===== src/rtl/io_bus_arbiter.sv =====
// Two-master round-robin arbiter in front of a single-beat IO slave port.
// Serialises master commands and returns read data across the slave's one-cycle read latency.
module io_bus_arbiter #(
  parameter int unsigned DW = 16,
  parameter int unsigned AW = 13
) (
  input  logic          clk,
  input  logic          rst_n,
  // master 0
  input  logic          m0_req_i,
  input  logic          m0_we_i,
  input  logic [AW-1:0] m0_addr_i,
  input  logic [DW-1:0] m0_wdata_i,
  output logic          m0_gnt_o,
  output logic          m0_rvalid_o,
  output logic [DW-1:0] m0_rdata_o,
  // master 1
  input  logic          m1_req_i,
  input  logic          m1_we_i,
  input  logic [AW-1:0] m1_addr_i,
  input  logic [DW-1:0] m1_wdata_i,
  output logic          m1_gnt_o,
  output logic          m1_rvalid_o,
  output logic [DW-1:0] m1_rdata_o,
  // IO slave
  output logic [AW-1:0] io_addr_o,
  output logic [DW-1:0] io_din_o,
  output logic          io_we_o,
  input  logic [DW-1:0] io_dout_i,
  output logic          busy_o
);

  typedef enum logic [1:0] {
    IDLE  = 2'd0,
    ISSUE = 2'd1,
    RDATA = 2'd2
  } state_e;

  state_e        state_q, state_d;
  logic          last_gnt_q, last_gnt_d;
  logic [AW-1:0] io_addr_q, io_addr_d;
  logic [DW-1:0] io_din_q, io_din_d;
  logic          io_we_q, io_we_d;
  logic [1:0]    gnt_q, gnt_d;
  logic [1:0]    rvalid_q, rvalid_d;
  logic [DW-1:0] m0_rdata_q, m0_rdata_d;
  logic [DW-1:0] m1_rdata_q, m1_rdata_d;
  logic          busy_q, busy_d;
  logic          winner;

  // A tie goes to the master that did not win last; a lone requester always wins.
  always_comb begin
    if (m0_req_i && m1_req_i) winner = ~last_gnt_q;
    else                      winner = m1_req_i;
  end

  always_comb begin
    // NOTE: every signal gets a default before the case so no path leaves it unassigned (no latches).
    state_d    = state_q;
    last_gnt_d = last_gnt_q;
    io_addr_d  = io_addr_q;
    io_din_d   = io_din_q;
    io_we_d    = 1'b0;
    gnt_d      = 2'b00;
    rvalid_d   = 2'b00;
    m0_rdata_d = m0_rdata_q;
    m1_rdata_d = m1_rdata_q;

    unique case (state_q)
      IDLE: begin
        if (m0_req_i || m1_req_i) begin
          io_addr_d      = winner ? m1_addr_i  : m0_addr_i;
          io_din_d       = winner ? m1_wdata_i : m0_wdata_i;
          io_we_d        = winner ? m1_we_i    : m0_we_i;
          gnt_d[winner]  = 1'b1;
          last_gnt_d     = winner;
          state_d        = ISSUE;
        end
      end
      ISSUE: begin
        state_d = io_we_q ? IDLE : RDATA;
      end
      RDATA: begin
        // The slave loaded dout at the end of ISSUE; last_gnt_q still names the reader.
        if (last_gnt_q) m1_rdata_d = io_dout_i;
        else            m0_rdata_d = io_dout_i;
        rvalid_d[last_gnt_q] = 1'b1;
        state_d              = IDLE;
      end
      default: state_d = IDLE;
    endcase

    busy_d = (state_d != IDLE);
  end

  // NOTE: sequential state uses non-blocking assignments so every register samples pre-edge values.
  always_ff @(posedge clk or negedge rst_n) begin
    if (!rst_n) begin
      state_q    <= IDLE;
      last_gnt_q <= 1'b1;
      io_addr_q  <= '0;
      io_din_q   <= '0;
      io_we_q    <= 1'b0;
      gnt_q      <= 2'b00;
      rvalid_q   <= 2'b00;
      m0_rdata_q <= '0;
      m1_rdata_q <= '0;
      busy_q     <= 1'b0;
    end else begin
      state_q    <= state_d;
      last_gnt_q <= last_gnt_d;
      io_addr_q  <= io_addr_d;
      io_din_q   <= io_din_d;
      io_we_q    <= io_we_d;
      gnt_q      <= gnt_d;
      rvalid_q   <= rvalid_d;
      m0_rdata_q <= m0_rdata_d;
      m1_rdata_q <= m1_rdata_d;
      busy_q     <= busy_d;
    end
  end

  assign m0_gnt_o    = gnt_q[0];
  assign m1_gnt_o    = gnt_q[1];
  assign m0_rvalid_o = rvalid_q[0];
  assign m1_rvalid_o = rvalid_q[1];
  assign m0_rdata_o  = m0_rdata_q;
  assign m1_rdata_o  = m1_rdata_q;
  assign io_addr_o   = io_addr_q;
  assign io_din_o    = io_din_q;
  assign io_we_o     = io_we_q;
  assign busy_o      = busy_q;

endmodule

===== config.mk =====
export PLATFORM = asap7
export DESIGN_NAME = io_bus_arbiter
export DESIGN_NICKNAME = d
export VERILOG_FILES = /design/src/rtl/io_bus_arbiter.sv
export SDC_FILE = /design/constraint.sdc
export NUM_CORES = 1
export LEC_CHECK = 0
export BUFFER_PORTS_ARGS = -buffer_cell BUFx2_ASAP7_75t_R
export CAP_MARGIN = 10
export CORE_MARGIN = 1.2
export CORE_UTILIZATION = 45
export CORNER = BC
export CTS_CLUSTER_DIAMETER = 10
export DETAILED_ROUTE_END_ITERATION = 10
export PLACE_DENSITY = 0.8
export SYNTH_ARGS = -nofsm -noshare
export SYNTH_HDL_FRONTEND = slang
export SYNTH_SLANG_ARGS = --single-unit
export TNS_END_PERCENT = 5

===== constraint.sdc =====
# times in ps, capacitances in fF
create_clock -name clk -period 150 [get_ports clk]
set_clock_uncertainty 5 [all_clocks]
set_input_delay 30 -clock clk [delete_from_list [all_inputs] [get_ports clk]]
set_output_delay 30 -clock clk [all_outputs]
set_load 0.5 [all_outputs]

==> impl_metrics.json, run 1 <==
{
  "cp_data_required_time_ps": 177,
  "timing_hold_violations_final": 0,
  "wire_per_inst_um": 1.75,
  "post_synth_num_cell_types": 20,
  "max-cap-violations": 0,
  "power_density_nw_per_um2": 52000,
  "sw_frac_of_total_pct": 31.5,
  "worst_path_max_delay_cell": "DFFASRHQNx1",
  "die-area_um2": 157,
  "cts_tree": "done",
  "grt_setup_unrepaired": "true",
  "vdd.ir_drop.worst_uv": 19800,
  "worstSetupPathType": "flop to flop",
  "ys.warnings.count": 1,
  "finalSetupViolCount": 86,
  "cts_buffer_depth": 2,
  "grt_pass1_vias": 3985,
  "final_nets": 680,
  "design_power_total_uw": 3670,
  "ctsRootBufferMaster": "BUFx2",
  "period_minus_slack_ps": 159,
  "layout.core_utilization_pct": 72.3,
  "yosys_register_bits": 70,
  "critPathTopFamily": "flip-flops",
  "worst_slew_pin_slew_ps": 57.3,
  "violations": "negative setup slack",
  "layout-drive-gt1-share_pct": 50.6,
  "syn2layout_area_growth_pct": 53.4,
  "synth_fa_ha_area_share_pct": 0,
  "final_critical_path_setup_slack_ps": -8.58,
  "crit_path_frequent_cell": "BUFx6f",
  "clk_latency_ps": 46,
  "die_width_um": 12.5,
  "post_synth_and_or_nand_nor_area_fraction_pct": 13.2,
  "rows": 36,
  "route.detailed.drc": 0,
  "numPortBuffers": 146,
  "drtPass1Iterations": 4,
  "hold_path_class": "primary input to asynchronous set/reset pin",
  "detail_route.wirelength_um": 1190,
  "cts_max_level": 3,
  "dr_total_vias": 3925,
  "overflow": 0,
  "internal-power_uw": 2510,
  "average_footprint_of_a_synthesized_cell_um2": 0.150,
  "drtAntennaViolNets": 0,
  "crit_path_max_fanout": 7,
  "aggregate_global_route_resource_usage_pct": 9.34,
  "fill_cells": 500,
  "critPathBufInv": 2,
  "global_route_wire_length_before_repair_um": 1870,
  "element_type_at_the_critical_path_start": "flop",
  "synth_comb_area_leader": "compound AO/OA/AOI/OAI gates",
  "final_max_slew_viol_count": 0,
  "cts.sink_count": 70,
  "combPwrFrac_pct": 50.5,
  "globalplace.congestion": 0.554,
  "clk_pin_slew_worst_paths_ps": 27,
  "cp_data_arrival_time_ps": 185,
  "critical_path.cell_chain": "OAI21x1 > BUFx6f > BUFx6f > AND2x2 > OA22x2",
  "start_util_pct": 47.1,
  "outcome": "complete, but fails checks",
  "die-height_um": 12.5,
  "part_of_the_yosys_area_used_for_sequential_elements_pct": 57.6,
  "slew_headroom_pct": 82.1,
  "syn_inst": 306,
  "seq_power_share_pct": 36.4,
  "detailedRoute.firstIterationViolations": 145,
  "synthXorXnorAreaFrac_pct": 0,
  "via_per_inst": 5.80,
  "synth.cell_area_um2": 46.0,
  "power.leakage_uw": 0.0339,
  "clockPowerShare_pct": 13.0,
  "antenna_cells_inserted": 0,
  "max_clock_freq_ghz": 6.31,
  "grt_max_degree": 36,
  "numCtsBuffers": 9,
  "critical-path-max-stage-delay_ps": 57,
  "hpwl_um": 862,
  "total_switching_power_uw": 1160,
  "worst_setup_path_end_kind": "flop",
  "post-place-ws_ps": -8.08,
  "final_clock_period_utilization_by_the_worst_path_pct": 106,
  "placeableCoreArea_um2": 97.6,
  "num_io_pins": 147,
  "post_synthesis_compound_gate_area_fraction_pct": 19.6
}
## sequential cells by signal (all words and copies together) (netlist names)
register	count
busy_o	1
gnt_q	2
io_addr_o	13
io_din_o	16
io_we_o	1
last_gnt_q	1
m0_rdata_o	16
m1_rdata_o	16
rvalid_q	2
state_q	2
## synthesized netlist by cell type (all sizes together)
library cell  instances  area, µm²
BUF                  14       1.14
AND3                  3      0.262
OR2                   1     0.0875
NOR2                 30       2.62
OR4                   2      0.204
AO21                 46       4.02
INV                  72       3.18
OAI21                 2      0.233
AO32                  1      0.117
TIEHI                 1     0.0437
AND2                 32       2.92
OA21                  3      0.306
DFFASRHQN            70       26.5
OA22                 15       2.19
AO221                14       2.17
## worst min-delay path, cell delays in order
cell and delay [ps]:
BUFx2 10, BUFx2 16, BUFx3 21
## power groups by stage
stage | combinational (µW) | sequential [µW] | clock, µW
after floorplan | 1050 | 1340 | 0
after global placement | 1600 | 1360 | 0
after detailed placement | 1620 | 1360 | 0
after CTS | 1770 | 1340 | 484
after global routing | 1950 | 1360 | 505
final | 1860 | 1340 | 478
## layer usage
layer  GRT usage, %  wire length, µm
M2             18.7              354
M3             18.2              556
M4             4.72              192
M5             4.57               84
M6                0                0
M7                0                0
## cells in the final DEF, fill, tap and decap left out
cell and n:
BUFx2 151, BUFx3 74, INVx1 71, DFFASRHQNx1 70
TIEHIx1 70, AO21x1 46, NOR2x1 30, AND2x2 29
OA22x2 15, BUFx6f 11, AO221x2 9, AO221x1 5
AND2x4 4, OA21x2 3, OAI21x1 2, INVx3 2
AND3x1 2, OR4x1 2, INVx5 2, BUFx12 2
OR2x2 1, AND3x4 1, AO32x1 1, BUFx8 1
BUFx12f 1
## timing repair
action	4_1_cts	5_1_grt
gates resized for setup	46	33
hold endpoints to repair	54	15
hold buffers	48	10
endpoints found under the setup margin	93	126
setup buffers	1	2
gates cloned	1	1
pin swaps	2	5
## final timing paths
kind,startpoint,endpoint,slack [ps],cells past startpoint
max in group asynchronous,rst_n,last_gnt_q,108,3
min in group clk,io_dout_i[9],m1_rdata_o[9],2,3
setup / recovery,last_gnt_q,io_din_o[8],-9,5
setup reg to reg,last_gnt_q,io_din_o[8],-9,5
hold / removal,rst_n,busy_o,2,3
hold reg to reg,io_we_o,state_q[1],39,1
## area by class of cell
type | instances | area (µm²) | share of cell area, %
tie cells | 70 | 3.06 | 4.34
inverters | 72 | 3.18 | 4.50
multi-input cells | 150 | 15.5 | 21.9
clock inverters | 3 | 0.277 | 0.392
clock buffers | 13 | 1.37 | 1.94
flip-flops and latches | 70 | 26.5 | 37.6
repair buffers | 227 | 18.6 | 26.4
well taps | 72 | 2.10 | 2.97
## through the flow
step / std cells / hold WS, ps / cell area [µm²] / setup TNS, ps
6_report: 677 / 2.09 / 70.6 / -268
5_1_grt: 677 / -0.495 / 70.6 / -818
4_1_cts: 664 / 0.188 / 69.1 / -281
3_5_place_dp: 598 / 29.3 / 62.7 / -252
3_3_place_gp: 598 / 29.4 / 62.7 / -220
2_1_floorplan: 375 / -0.792 / 49.0 / -391
## cells by family (layout without fill, tap and decap cells)
| group | count (synthesis) | count (layout) |
|---|---|---|
| compound gates | 81 | 81 |
| buf+inv | 86 | 315 |
| flops | 70 | 70 |
| other cells | 1 | 70 |
| simple gates | 68 | 69 |
No activity file was read; power rests on OpenSTA's default activity.
==> inputs of run 2 (changes only) <==
--- a/config.mk
+++ b/config.mk
@@ -13,7 +13,8 @@
 export CTS_CLUSTER_DIAMETER = 10
 export DETAILED_ROUTE_END_ITERATION = 10
 export PLACE_DENSITY = 0.8
+export SETUP_SLACK_MARGIN = 50.0
 export SYNTH_ARGS = -nofsm -noshare
 export SYNTH_HDL_FRONTEND = slang
 export SYNTH_SLANG_ARGS = --single-unit
-export TNS_END_PERCENT = 5
+export TNS_END_PERCENT = 1
==> impl_metrics.json, run 2 (synthesis gave the netlist of run 1 again) <==
{
  "timing_hold_violations_final": 0,
  "globalplace.congestion": 0.546,
  "combPwrFrac_pct": 50.7,
  "clk_pin_slew_worst_paths_ps": 30,
  "dpl-instance-area_um2": 62.4,
  "worstSetupPathType": "flop to flop",
  "numCtsBuffers": 9,
  "cp_data_arrival_time_ps": 190,
  "power_density_nw_per_um2": 51200,
  "timing.rr.start": "state_q[1]",
  "max_clock_freq_ghz": 6.16,
  "final.setup.tns_ps": -468,
  "ctsRootBufferMaster": "BUFx2",
  "global_route_wire_length_before_repair_um": 1860,
  "sw_frac_of_total_pct": 32.3,
  "internal-power_uw": 2460,
  "layout_commonest_cell": "BUFx2",
  "hold_depth": 3,
  "clk_latency_ps": 46,
  "post-cts-setup-buffer-count": 0,
  "worst_setup_path_end_kind": "flop",
  "outcome": "complete, but fails checks",
  "antenna_cells_inserted": 0,
  "total_switching_power_uw": 1170,
  "timing.reg2reg.setup_slack_ps": -12,
  "start_util_pct": 47.1,
  "cts_max_level": 3,
  "final-instance-count-excl-fill": 688,
  "die-height_um": 12.5,
  "cp_data_required_time_ps": 178,
  "overflow": 0,
  "layout-drive-gt1-share_pct": 51.8,
  "period_minus_slack_ps": 162,
  "aggregate_global_route_resource_usage_pct": 9.33,
  "die-area_um2": 157,
  "final_cell_area_um2": 71.0,
  "syn2layout_area_growth_pct": 54.3,
  "drtPass1Iterations": 4,
  "startpoint_of_the_worst_hold_path": "m1_addr_i[3]",
  "detail_route.wirelength_um": 1230,
  "max-cap-violations": 0,
  "final_clock_period_utilization_by_the_worst_path_pct": 108,
  "final_nets": 692,
  "finalSetupViolCount": 88,
  "die_width_um": 12.5,
  "most_frequent_cells_in_the_layout": "BUFx2, BUFx3, INVx1, DFFASRHQNx1, TIEHIx1",
  "grt_pass1_vias": 3932,
  "numPortBuffers": 146,
  "detailedRoute.firstIterationViolations": 95,
  "route.detailed.drc": 0,
  "capture_instance_of_the_worst_register_to_register_path": "io_addr_o[11]",
  "worst_r2r_path_depth": 5,
  "clockPowerShare_pct": 12.5,
  "vdd.ir_drop.worst_uv": 16200,
  "dr_total_vias": 4041,
  "power.leakage_uw": 0.0337,
  "final_max_slew_viol_count": 0,
  "rows": 36,
  "layout.core_utilization_pct": 72.7,
  "violations": "negative setup slack",
  "element_type_at_the_critical_path_start": "flop",
  "placed_cells": 596,
  "hold_path_class": "primary input to flop",
  "cts_buffer_depth": 2,
  "cts.sink_count": 70,
  "num_io_pins": 147,
  "grt_max_degree": 38,
  "slew_headroom_pct": 83.1,
  "hpwl_um": 870,
  "wire_per_inst_um": 1.78,
  "hold-path-endpoint": "io_addr_o[3]",
  "placeableCoreArea_um2": 97.6,
  "via_per_inst": 5.87,
  "crit_path_max_fanout": 15,
  "drtAntennaViolNets": 0,
  "worst_slew_pin_slew_ps": 54.2,
  "final_critical_path_setup_slack_ps": -12.4,
  "seq_power_share_pct": 36.8,
  "cts_tree": "done",
  "grt_setup_unrepaired": "true"
}
-- run 2: worst max-delay path by stage --
stage | cells after the start | endpoint | startpoint
after global routing | 5 | io_addr_o[11] | state_q[1]
final | 5 | io_addr_o[11] | state_q[1]
after detailed placement | 5 | io_addr_o[10] | state_q[1]
after global placement | 5 | io_addr_o[7] | state_q[1]
after CTS | 5 | io_addr_o[11] | state_q[1]
after floorplan | 6 | io_addr_o[10] | state_q[1]
-- run 2: power by group through the flow --
| stage | Sequential [µW] | Combinational, µW | Clock, µW |
|---|---|---|---|
| final | 1340 | 1840 | 453 |
| after CTS | 1340 | 1800 | 456 |
| after global routing | 1360 | 1930 | 478 |
| after global placement | 1350 | 1600 | 0 |
| after floorplan | 1340 | 1050 | 0 |
| after detailed placement | 1360 | 1630 | 0 |
-- run 2: final cells by class --
type	count	area [µm²]
Clock buffer	11	1.12
Clock inverter	4	0.350
Tie cell	70	3.06
Inverter	72	3.19
Fill cell	476	26.6
Timing Repair Buffer	240	19.4
Sequential cell	70	26.5
Multi-Input combinational cell	149	15.3
Tap cell	72	2.10
-- run 2: per-layer routing --
layer / vias to the layer above / GRT usage [%] / wire length, µm
M7: - / 0 / 0
M6: 0 / 0 / 0
M5: 0 / 4.84 / 86
M4: 91 / 4.64 / 179
M3: 337 / 18.2 / 590
M2: 2105 / 18.5 / 371
M1: 1508 / - / -
-- run 2: worst max-delay path, stage by stage, from the launching register on --
cell and delay (ps):
DFFASRHQNx1 54, AND2x4 18, OAI21x1 15, INVx3 10
AND2x4 21, AO221x2 26
-- run 2: repair_timing --
action / CTS / global route
endpoints found under the hold margin: 56 / 30
pin swaps: 1 / 3
endpoints found under the setup margin: 137 / 137
hold buffers: 54 / 23
gates resized for setup: 67 / 12
-- run 2: metrics by stage --
stage | worst slack (ps) | total power (µW) | hold WS (ps)
final | -12.4 | 3640 | 3.70
after global routing | -15.4 | 3760 | 0.185
after CTS | -10.8 | 3600 | 0.0413
after detailed placement | -8.33 | 2990 | 28.9
after global placement | -6.50 | 2960 | 29.0
after floorplan | -16.5 | 2400 | -0.792
==> inputs of run 3 (changes only) <==
--- a/config.mk
+++ b/config.mk
@@ -8,11 +8,11 @@
 export BUFFER_PORTS_ARGS = -buffer_cell BUFx2_ASAP7_75t_R
 export CAP_MARGIN = 10
 export CORE_MARGIN = 1.2
-export CORE_UTILIZATION = 45
+export CORE_UTILIZATION = 36
 export CORNER = BC
 export CTS_CLUSTER_DIAMETER = 10
 export DETAILED_ROUTE_END_ITERATION = 10
-export PLACE_DENSITY = 0.8
+export PLACE_DENSITY = 0.67
 export SETUP_SLACK_MARGIN = 50.0
 export SYNTH_ARGS = -nofsm -noshare
 export SYNTH_HDL_FRONTEND = slang
==> impl_metrics.json, run 3 (synthesis gave the netlist of run 1 again) <==
{
  "antenna_cells_inserted": 0,
  "drtPass1Iterations": 4,
  "element_type_at_the_critical_path_start": "flop",
  "worst_setup_path_end_kind": "flop",
  "grt_max_degree": 33,
  "die-height_um": 13.7,
  "detailedRoute.firstIterationViolations": 98,
  "most_frequent_cells_in_the_layout": "BUFx2, BUFx3, INVx1, DFFASRHQNx1, TIEHIx1",
  "hold_path_class": "primary input to flop",
  "worst_slew_pin_slew_ps": 39.8,
  "via_per_inst": 5.69,
  "startpoint_of_the_worst_hold_path": "io_dout_i[14]",
  "ctsRootBufferMaster": "BUFx4",
  "final_max_slew_viol_count": 0,
  "numCtsBuffers": 9,
  "clk_pin_slew_worst_paths_ps": 16,
  "hpwl_um": 848,
  "design_power_total_uw": 3660,
  "max_clock_freq_ghz": 6.38,
  "fill_cells": 661,
  "final_critical_path_setup_slack_ps": -6.69,
  "timing.rr.start": "state_q[1]",
  "cts_buffer_depth": 2,
  "aggregate_global_route_resource_usage_pct": 7.71,
  "timing.reg2reg.setup_slack_ps": -7,
  "globalplace.congestion": 0.535,
  "final-instance-count-excl-fill": 674,
  "placed_cells": 603,
  "timing_hold_violations_final": 0,
  "start_util_pct": 37.0,
  "layout.core_utilization_pct": 56.2,
  "final_nets": 667,
  "drtAntennaViolNets": 0,
  "cts.sink_count": 70,
  "placeableCoreArea_um2": 124,
  "timing.critical_path.from": "state_q[1]",
  "rows": 41,
  "power.leakage_uw": 0.0331,
  "crit_path_max_fanout": 8,
  "slew_headroom_pct": 87.5,
  "grt_setup_unrepaired": "true",
  "clk_latency_ps": 46,
  "die-area_um2": 188,
  "cts_max_level": 3,
  "wire_per_inst_um": 1.75,
  "outcome": "complete, but fails checks",
  "max-cap-violations": 0,
  "dr_total_vias": 3833,
  "global_route_wire_length_before_repair_um": 1880,
  "worstSetupPathType": "flop to flop",
  "layout-drive-gt1-share_pct": 49.7,
  "period_minus_slack_ps": 157,
  "die_width_um": 13.7,
  "final.setup.tns_ps": -208,
  "final_clock_period_utilization_by_the_worst_path_pct": 104,
  "violations": "negative setup slack",
  "cp_data_required_time_ps": 178,
  "grt_pass1_vias": 3876,
  "num_io_pins": 147,
  "cp_data_arrival_time_ps": 185,
  "vdd.ir_drop.worst_uv": 23200,
  "numPortBuffers": 146,
  "syn2layout_area_growth_pct": 51.9,
  "power_density_nw_per_um2": 52400,
  "overflow": 0,
  "cts_tree": "done",
  "detail_route.wirelength_um": 1180,
  "route.detailed.drc": 0,
  "layout_commonest_cell": "BUFx2",
  "finalSetupViolCount": 53
}
## run 3: layer usage
metal / vias to the layer above / wire length [µm] / global-route usage (%)
M6: 0 / 0 / 0
M5: 0 / 80 / 4.27
M7: - / 0 / 0
M1: 1460 / - / -
M4: 80 / 154 / 4.24
M3: 287 / 516 / 13.7
M2: 2006 / 425 / 16.2
## run 3: worst paths after layout
| kind | end | cells past startpoint |
|---|---|---|
| worst min-delay path | m0_rdata_o[14] | 3 |
| max in group asynchronous | busy_o | 5 |
| worst max register to register | io_addr_o[4] | 5 |
| worst max-delay path | io_addr_o[4] | 5 |
| worst min register to register | state_q[1] | 1 |
| min in group asynchronous | last_gnt_q | 4 |
## run 3: timing repair
item                                    in CTS  in global routing
hold buffers                                50                  2
gates resized for setup                     69                 16
cloned                                       2                  0
endpoints found under the setup margin     137                137
setup buffers                                0                  1
pin swaps                                   11                  3
hold endpoints to repair                    57                  2
## run 3: through the flow
step	hold slack [ps]	area, µm²	worst slack, ps
2_1_floorplan	-0.792	49.0	-16.5
3_3_place_gp	32.2	62.5	-7.54
3_5_place_dp	33.5	62.5	-8.99
4_1_cts	0.894	69.4	-9.11
5_1_grt	0.197	69.9	-11.1
6_report	3.15	69.9	-6.69
## run 3: layout make-up
cell class	count	area, µm²	share of cell area, %
timing repair buffer	214	17.4	24.9
tap	82	2.39	3.42
inverter	72	3.21	4.59
sequential	70	26.5	38.0
clock inverter	2	0.160	0.229
tie	70	3.06	4.38
clock buffer	14	1.60	2.29
multi-input combinational	150	15.5	22.2
## run 3: worst max-delay path, cell delays in order (launching register included)
cell         delay (ps)
DFFASRHQNx1          49
AND2x4               17
OAI21x1              16
INVx3                12
AND2x4               18
AO221x2              24
## run 3: power breakdown
group	leakage (µW)	switching [µW]	internal, µW	total, µW
combinational	0.0237	715	1100	1810
clock	0.00139	245	265	510
sequential	0.00805	168	1170	1340
total	0.0331	1130	2530	3660
